$ cat src/rtl/seg7_pkg.sv
// Shared constants for the 7-segment scan driver: active-low segment
// patterns (bit7..bit0 = a,b,c,d,e,f,g,dp) and segment bit positions.
package seg7_pkg;

  localparam logic [7:0] SEG_OFF     = 8'hFF;
  localparam logic [7:0] SEG_DP_ONLY = 8'hFE;

  localparam int SEG_A  = 7;
  localparam int SEG_B  = 6;
  localparam int SEG_C  = 5;
  localparam int SEG_D  = 4;
  localparam int SEG_E  = 3;
  localparam int SEG_F  = 2;
  localparam int SEG_G  = 1;
  localparam int SEG_DP = 0;

  localparam logic [7:0] SEG_0 = 8'b0000_0011;
  localparam logic [7:0] SEG_1 = 8'b1001_1111;
  localparam logic [7:0] SEG_2 = 8'b0010_0101;
  localparam logic [7:0] SEG_3 = 8'b0000_1101;
  localparam logic [7:0] SEG_4 = 8'b1001_1001;
  localparam logic [7:0] SEG_5 = 8'b0100_1001;
  localparam logic [7:0] SEG_6 = 8'b0100_0001;
  localparam logic [7:0] SEG_7 = 8'b0001_1111;
  localparam logic [7:0] SEG_8 = 8'b0000_0001;
  localparam logic [7:0] SEG_9 = 8'b0000_1001;

  localparam logic [7:0] SEG_HA = 8'b0001_0001;
  localparam logic [7:0] SEG_HB = 8'b1100_0001;
  localparam logic [7:0] SEG_HC = 8'b0110_0011;
  localparam logic [7:0] SEG_HD = 8'b1000_0101;
  localparam logic [7:0] SEG_HE = 8'b0110_0001;
  localparam logic [7:0] SEG_HF = 8'b0111_0001;

endpackage

$ cat src/rtl/seg7_decode.sv
// Combinational digit decoder: 4-bit code + dp + blank -> active-low
// segment pattern. Define SEG7_HEX_EN to show codes 10-15 as A,b,C,d,E,F;
// otherwise they render dark.
module seg7_decode
  import seg7_pkg::*;
(
  input  logic [3:0] code_i,
  input  logic       dp_i,
  input  logic       blank_i,
  output logic [7:0] seg_n_o
);

  logic [7:0] pat;

  // Glyph lookup; a blanked digit keeps only its dp so a lone point can still show.
  always_comb begin
    pat = SEG_OFF;
    if (!blank_i) begin
      case (code_i)
        4'd0:    pat = SEG_0;
        4'd1:    pat = SEG_1;
        4'd2:    pat = SEG_2;
        4'd3:    pat = SEG_3;
        4'd4:    pat = SEG_4;
        4'd5:    pat = SEG_5;
        4'd6:    pat = SEG_6;
        4'd7:    pat = SEG_7;
        4'd8:    pat = SEG_8;
        4'd9:    pat = SEG_9;
`ifdef SEG7_HEX_EN
        4'd10:   pat = SEG_HA;
        4'd11:   pat = SEG_HB;
        4'd12:   pat = SEG_HC;
        4'd13:   pat = SEG_HD;
        4'd14:   pat = SEG_HE;
        4'd15:   pat = SEG_HF;
`endif
        default: pat = SEG_OFF;
      endcase
    end
    if (dp_i) pat[SEG_DP] = 1'b0;
    seg_n_o = pat;
  end

endmodule

$ cat src/rtl/seg7_scan_driver.sv
// Time-multiplexed N-digit common-anode 7-segment driver. Takes a frame
// snapshot of bcd_in/dp_in once per full scan, blanks leading zeros on the
// snapshot, and keeps all anodes off for GUARD_CYCLES at each slot start.
// Optional macro: SEG7_HEX_EN (hex glyphs for codes 10-15, see seg7_decode).
module seg7_scan_driver
  import seg7_pkg::*;
#(
  parameter int NUM_DIGITS   = 4,
  parameter int SLOT_CYCLES  = 100000,
  parameter int GUARD_CYCLES = 1
) (
  input  logic                    clk,
  input  logic                    reset,
  input  logic                    enable,
  input  logic [4*NUM_DIGITS-1:0] bcd_in,
  input  logic [NUM_DIGITS-1:0]   dp_in,
  input  logic                    lz_blank,
  output logic [7:0]              seg_n,
  output logic [NUM_DIGITS-1:0]   an_n,
  output logic                    frame_start
);

  localparam int CNT_W = $clog2(SLOT_CYCLES);
  localparam int IDX_W = (NUM_DIGITS > 1) ? $clog2(NUM_DIGITS) : 1;

  logic [CNT_W-1:0]                cnt_q, cnt_d;
  logic [IDX_W-1:0]                idx_q, idx_d;
  logic [NUM_DIGITS-1:0][3:0]      snap_bcd_q, snap_bcd_d;
  logic [NUM_DIGITS-1:0]           snap_dp_q, snap_dp_d;
  logic [7:0]                      seg_n_q, seg_n_d;
  logic [NUM_DIGITS-1:0]           an_n_q, an_n_d;
  logic                            frame_start_q, frame_start_d;

  logic                            slot_end, frame_end, an_on, lead;
  logic [NUM_DIGITS-1:0]           blank;
  logic [NUM_DIGITS-1:0][7:0]      dec;

  assign slot_end  = (cnt_q == CNT_W'(SLOT_CYCLES - 1));
  assign frame_end = slot_end && (idx_q == IDX_W'(NUM_DIGITS - 1));
  assign an_on     = enable && (cnt_q >= CNT_W'(GUARD_CYCLES));

  // Leading-zero mask: walk down from the MSD until the first nonzero digit; digit 0 always shows.
  always_comb begin
    blank = '0;
    lead  = lz_blank;
    for (int i = NUM_DIGITS - 1; i >= 1; i--) begin
      if (snap_bcd_q[i] != 4'd0) lead = 1'b0;
      blank[i] = lead;
    end
  end

  for (genvar g = 0; g < NUM_DIGITS; g++) begin : g_dec
    seg7_decode u_dec (
      .code_i  (snap_bcd_q[g]),
      .dp_i    (snap_dp_q[g]),
      .blank_i (blank[g]),
      .seg_n_o (dec[g])
    );
  end

  // Next state: slot counter, digit index, frame snapshot and registered outputs.
  always_comb begin
    cnt_d         = slot_end ? '0 : cnt_q + 1'b1;
    idx_d         = idx_q;
    snap_bcd_d    = snap_bcd_q;
    snap_dp_d     = snap_dp_q;
    frame_start_d = frame_end;
    an_n_d        = '1;
    seg_n_d       = SEG_OFF;
    if (slot_end) idx_d = (idx_q == IDX_W'(NUM_DIGITS - 1)) ? '0 : idx_q + 1'b1;
    if (frame_end) begin
      snap_bcd_d = bcd_in;
      snap_dp_d  = dp_in;
    end
    if (an_on) begin
      an_n_d[idx_q] = 1'b0;
      seg_n_d       = dec[idx_q];
    end
  end

  // State registers with synchronous active-high reset.
  always_ff @(posedge clk) begin
    if (reset) begin
      cnt_q         <= '0;
      idx_q         <= '0;
      snap_bcd_q    <= '0;
      snap_dp_q     <= '0;
      seg_n_q       <= SEG_OFF;
      an_n_q        <= '1;
      frame_start_q <= 1'b0;
    end else begin
      cnt_q         <= cnt_d;
      idx_q         <= idx_d;
      snap_bcd_q    <= snap_bcd_d;
      snap_dp_q     <= snap_dp_d;
      seg_n_q       <= seg_n_d;
      an_n_q        <= an_n_d;
      frame_start_q <= frame_start_d;
    end
  end

  assign seg_n       = seg_n_q;
  assign an_n        = an_n_q;
  assign frame_start = frame_start_q;

endmodule

$ cat config.mk
export PLATFORM = ihp-sg13g2
export DESIGN_NAME = seg7_scan_driver
export DESIGN_NICKNAME = d
export VERILOG_FILES = /design/src/rtl/seg7_pkg.sv /design/src/rtl/seg7_decode.sv /design/src/rtl/seg7_scan_driver.sv
export SDC_FILE = /design/constraint.sdc
export NUM_CORES = 1
export LEC_CHECK = 0
export BUFFER_PORTS_ARGS = -buffer_cell sg13g2_buf_2
export CORE_MARGIN = 20
export CORE_UTILIZATION = 59
export DETAILED_ROUTE_END_ITERATION = 8
export PLACE_DENSITY = 0.93
export SLEW_MARGIN = 20
export SYNTH_ARGS = -nofsm -noshare
export SYNTH_HDL_FRONTEND = slang
export SYNTH_SLANG_ARGS = --single-unit
export TNS_END_PERCENT = 10
$ cat constraint.sdc
create_clock -name clk -period 1.9 [get_ports clk]
set_input_delay 0.19 -clock clk [delete_from_list [all_inputs] [get_ports clk]]
set_output_delay 0.19 -clock clk [all_outputs]
set_load 0.02 [all_outputs]
==> results.toml, run 1 <==
[final_layout]
area_delta_synth_final_pct = 15.3
final_cells = 640
drive_gt1_share_pct = 10.2
insertedDiodeCount = 0
layout.nets = 666

[die]
pin_count = 37
tap_cells = 0
rows = 30
die_area_um2 = 24400
fp.dieW_um = 156
fp.coreArea_um2 = 13100
die_h_um = 156
initial_utilization_pct = 60.6

[clocking]
clock-root-buffer = "buf_4"
cts-buffers-inserted = 17
clk_latency_ns = 0.33
cts.clk_slew.worst_paths_ns = 0.03
cts-htree-levels = 4
postCtsSetupBuffers = 0
clkSinkCount = 80
post_cts_resized = 0
cts_max_path_buffers = 2
hold_buffers = 0
cts_tree = "built"

[critical_path]
r2r_setup_slack_ns = 0.10
r2r_cells = 9
start_kind = "flip-flop"
cp_common_cell = "buf_1"
path_cells = "nand4_1 -> buf_1 -> or4_1 -> buf_1 -> buf_1 -> o21ai_1 -> a21oi_2 -> nand2b_1 -> a21oi_1"
slowest_stage = "or4_1"
path_class = "flip-flop to flip-flop"
critPathCaptureType = "flip-flop"
worstPathRequired_ns = 2.10
critPathArrivalTime_ns = 1.99
r2r_start = "cnt_q[1]$_SDFF_PP0_"
crit_fanout = 8
max_stage_delay_ns = 0.31

[sta]
fmax_mhz = 557
setup_viol = 0
min_period_ns = 1.80
hold_slack_ns = 0.0320
drv_fanout = 1
clock_skew_ns = 0.00565
worstMarginPinSlew_ns = 0.379
hold_violations = 0
max-slew-margin-rel_pct = 84.9
drv_slew = 0
min_period_over_period_pct = 94.6

[yosys]
synth_warnings = 1
netlist_area_um2 = 7950
syn_area_per_cell_um2 = 15.8
ys_seq_area_share_pct = 49.3
postSynthCellCount = 504
synth_cell_types = 34
ys_ff_latch = 80

[route]
wl_metal2_um = 7390
metal4_length_um = 1070
viasPerCell = 6.23
vias = 3987
antenna_left = 0
wire_per_inst_um = 23.8
dr.pass1.iters = 5
wl_metal3_um = 6740
postRouteWirelength_um = 15200
drt-initial-drc-count = 326
drc = 0

[outcome]
status = "finished with violations"
violations = "fanout limit"

[grt]
first_global_vias = 3817
antenna_found_initial = 0
grt_pass1_wl_um = 23800
grt-ovfl-total = 0
grt_max_degree = 17
grt_usage_pct = 8.64

[placed_design]
place.gp.congestion = 0.532
dpl.hpwl_um = 11800
io_buffers = 36
dp.cells = 622

[pwr]
power_leakage_nw = 293
power_density_nw_per_um2 = 374
vdd_ir_drop_max_mv = 13.7

[job]
cap_violations = 0

[worst_hold_path]
hold_path.class = "input port to flip-flop"
whs_endpoint = "snap_dp_q[1]$_SDFFE_PP0P_"
hold_depth = 3
hold_start = "dp_in[1]"
layout make-up:
cell class | instances | area, um2
fillers | 626 | 3950
flip-flops and latches | 80 | 3920
multi-input cells | 358 | 3480
repair buffers | 79 | 653
tie cells | 80 | 581
clock buffers | 17 | 392
inverters | 26 | 142
synth_stat cells (all sizes together):
| master | count | area, um2 |
|---|---|---|
| a21o | 7 | 88.9 |
| a21oi | 46 | 434 |
| a221oi | 2 | 29.0 |
| a22oi | 9 | 97.6 |
| and2 | 6 | 54.4 |
| and3 | 6 | 76.2 |
| and4 | 1 | 14.5 |
| buf | 39 | 403 |
| dfrbpq | 80 | 3920 |
| inv | 26 | 142 |
| mux2 | 7 | 127 |
| mux4 | 1 | 38.1 |
| nand2 | 35 | 254 |
| nand2b | 15 | 136 |
| nand3 | 23 | 209 |
| nand3b | 2 | 25.4 |
| nand4 | 12 | 131 |
| nor2 | 64 | 468 |
| nor2b | 6 | 54.4 |
| nor3 | 15 | 143 |
| nor4 | 8 | 109 |
| o21ai | 62 | 562 |
| or2 | 4 | 36.3 |
| or4 | 2 | 29.0 |
| tiehi | 1 | 7.26 |
| xnor2 | 12 | 174 |
| xor2 | 13 | 189 |
stage by stage:
stage	util [%]	TNS [ns]	total power [mW]	setup WS, ns	cell area (um2)
detailed placement	66.8	0	2.38	0.135	8770
CTS	69.8	0	3.44	0.107	9160
global placement	66.8	0	2.38	0.269	8770
floorplan	-	0	2.34	0.455	8520
global route	69.9	-0.0106	3.52	-0.0106	9170
finish	69.9	0	3.43	0.103	9170
power by group:
group / internal [mW] / switching, mW
sequential: 2.25 / 0.00515
combinational: 0.0354 / 0.0741
clock: 0.634 / 0.432
total: 2.92 / 0.511
kinds of logic (layout without fill, tap and decap cells):
kind of cell	count (synthesis)	after routing	synth area share, %
buf+inv	65	122	6.85
mux	8	8	2.08
xor+xnor	25	25	4.56
flops	80	80	49.3
other cells	1	80	0.0913
compound gates	126	126	15.2
simple gates	199	199	21.9
routing by layer:
layer	part of all wire (%)	track usage [%]	vias up
Metal1	-	-	1979
Metal2	49	21.5	1777
Metal3	44	13.5	227
Metal4	7.0	0.554	4
Metal5	0.079	0	-
worst max-delay path: cells and delay by family (launching register included):
kind	cells	cell delay, ns
flip-flops	1	0.22
buffers and inverters	3	0.46
AND/OR/NAND/NOR	3	0.62
AO/OA/AOI/OAI	3	0.36
cells in the final DEF, fill, tap and decap left out:
cell	netlist	routed
a221oi_1	2	2
nor3_1	14	14
nor4_2	2	2
buf_2	11	40
xor2_1	13	13
xnor2_1	12	12
buf_1	18	38
mux4_1	1	1
a21o_1	7	7
dfrbpq_1	80	80
inv_1	26	26
buf_8	3	16
and4_1	1	1
nand2b_1	15	15
tiehi	1	80
nand2_1	35	35
and2_1	6	6
nor2_1	63	63
nand3b_1	2	2
o21ai_1	62	62
nor2_2	1	1
mux2_1	7	7
nor3_2	1	1
nor2b_1	6	6
nor4_1	6	6
nand4_1	12	12
nand3_1	23	23
or2_1	4	4
a21oi_1	43	43
or4_1	2	2
a22oi_1	9	9
a21oi_2	3	3
and3_1	6	6
buf_4	7	2
worst max-delay path by stage:
| stage | from | to | slack, ns | cells past startpoint |
|---|---|---|---|---|
| 2_1_floorplan | cnt_q[0]$_SDFF_PP0_ | flip-flop | 0.46 | 10 |
| 3_3_place_gp | cnt_q[0]$_SDFF_PP0_ | flip-flop | 0.27 | 9 |
| 3_5_place_dp | cnt_q[0]$_SDFF_PP0_ | flip-flop | 0.14 | 9 |
| 4_1_cts | cnt_q[0]$_SDFF_PP0_ | flip-flop | 0.11 | 9 |
| 5_1_grt | cnt_q[1]$_SDFF_PP0_ | flip-flop | -0.01 | 9 |
| 6_report | cnt_q[1]$_SDFF_PP0_ | flip-flop | 0.10 | 9 |
(Power assumes the default switching activity.)
==> run 2: changes to the inputs <==
--- a/config.mk
+++ b/config.mk
@@ -6,10 +6,12 @@
 export NUM_CORES = 1
 export LEC_CHECK = 0
 export BUFFER_PORTS_ARGS = -buffer_cell sg13g2_buf_2
+export CORE_ASPECT_RATIO = 0.7
 export CORE_MARGIN = 20
 export CORE_UTILIZATION = 59
 export DETAILED_ROUTE_END_ITERATION = 8
 export PLACE_DENSITY = 0.93
+export SKIP_CTS_REPAIR_TIMING = 1
 export SLEW_MARGIN = 20
 export SYNTH_ARGS = -nofsm -noshare
 export SYNTH_HDL_FRONTEND = slang
==> results.toml, run 2 (synthesis results as in run 1) <==
[grt]
first_global_vias = 3858
grt_usage_pct = 8.64
grt_max_degree = 17
grt-ovfl-total = 0
antenna_found_initial = 0
grt_pass1_wl_um = 24400

[final_layout]
final_cell_mix = "dfrbpq_1 (80), tiehi (80), nor2_1 (63)"
drive_gt1_share_pct = 10.3
area_delta_synth_final_pct = 15.6
layout.nets = 668
insertedDiodeCount = 0
fin_util_pct = 73.3
fin_area_um2 = 9190
num-fill-cells = 554

[clocking]
cts-htree-levels = 4
cts_tree = "built"
clk_latency_ns = 0.34
clock-root-buffer = "buf_4"
cts-buffers-inserted = 17
cts.clk_slew.worst_paths_ns = 0.03
clkSinkCount = 80
cts_max_path_buffers = 2

[route]
wire_per_inst_um = 24.5
wl_metal3_um = 7590
wl_metal2_um = 7410
metal4_length_um = 723
drc = 0
postRouteWirelength_um = 15700
vias = 3854
antenna_left = 0
dr.pass1.iters = 4
viasPerCell = 6.00
drt-initial-drc-count = 325

[sta]
clock_skew_ns = 0.00441
drv_slew = 0
setup_viol = 0
max-slew-margin-rel_pct = 83.0
min_period_over_period_pct = 94.6
fmax_mhz = 556
rsz0062_at_grt = "no"
worstMarginPinSlew_ns = 0.426
finalSetupTns_ns = 0
hold_violations = 0
drv_fanout = 1
min_period_ns = 1.80

[critical_path]
max_stage_delay_ns = 0.35
critPathCaptureType = "flip-flop"
slowest_stage = "or4_1"
critPathArrivalTime_ns = 2.00
path_class = "flip-flop to flip-flop"
cp_common_cell = "buf_2"
worstPathRequired_ns = 2.11
crit_fanout = 8
start_kind = "flip-flop"
path_cells = "nand4_1 -> or4_1 -> buf_2 -> buf_1 -> nor3_1 -> o21ai_1 -> buf_2 -> and2_1 -> a21oi_1"

[placed_design]
placed_area_um2 = 8780
place.gp.congestion = 0.504
dpl.hpwl_um = 12300
io_buffers = 36

[die]
fp.coreArea_um2 = 12500
initial_utilization_pct = 63.4
tap_cells = 0
die_h_um = 137
rows = 24
die_area_um2 = 24500
fp.dieW_um = 179
pin_count = 37

[outcome]
violations = "fanout limit"
status = "finished with violations"

[job]
cap_violations = 0

[pwr]
total_power_mw = 3.43
vdd_ir_drop_max_mv = 4.56
power_density_nw_per_um2 = 374
power_leakage_nw = 262

[worst_hold_path]
hold_path.class = "input port to flip-flop"
-- run 2: changes by cell type in the layout (fill, tap and decap cells not counted) --
| cell | previous run | this run |
|---|---|---|
| buf_2 | 40 | 41 |
| buf_8 | 16 | 17 |
| buf_4 | 2 | 1 |
| buf_1 | 38 | 39 |
-- run 2: worst paths after layout --
kind	cells past startpoint	end	slack (ns)	startpoint
worst max register to register	9	flip-flop	0.10	cnt_q[0]$_SDFF_PP0_
worst max-delay path	9	flip-flop	0.10	cnt_q[0]$_SDFF_PP0_
worst min register to register	2	snap_dp_q[0]$_SDFFE_PP0P_	0.30	snap_dp_q[0]$_SDFFE_PP0P_
worst min-delay path	3	snap_dp_q[2]$_SDFFE_PP0P_	0.04	dp_in[2]
-- run 2: through the flow --
step	worst slack (ns)	hold WS (ns)	std cells
2_1_floorplan	0.455	0.273	583
6_report	0.103	0.0377	642
3_5_place_dp	0.114	0.302	623
4_1_cts	0.107	0.0223	640
3_3_place_gp	0.227	0.286	623
5_1_grt	0.000296	0.0144	642
-- run 2: power by group --
group	switching (mW)	internal [mW]
Clock	0.430	0.634
Combinational	0.0768	0.0371
Sequential	0.00563	2.25
-- run 2: cell type report --
cell class,count,area [um2],area share (%)
inverters,26,142,1.54
multi-input cells,358,3480,37.9
clock buffers,17,392,4.26
flip-flops and latches,80,3920,42.6
tie cells,80,581,6.32
repair buffers,81,679,7.38
-- run 2: per-layer routing --
metal   GRT usage [%]  part of all wire, %  vias up
Metal3           15.2                   48      127
Metal5              0                 0.14        -
Metal4         0.0359                  4.6        2
Metal1              -                    -     1980
Metal2           19.6                   47     1745
-- run 2: worst max-delay path, delay by kind of cell (launching register included) --
| kind | cells | cell delay (ns) |
|---|---|---|
| buf+inv | 3 | 0.44 |
| simple gates | 4 | 0.78 |
| flops | 1 | 0.25 |
| compound gates | 2 | 0.19 |
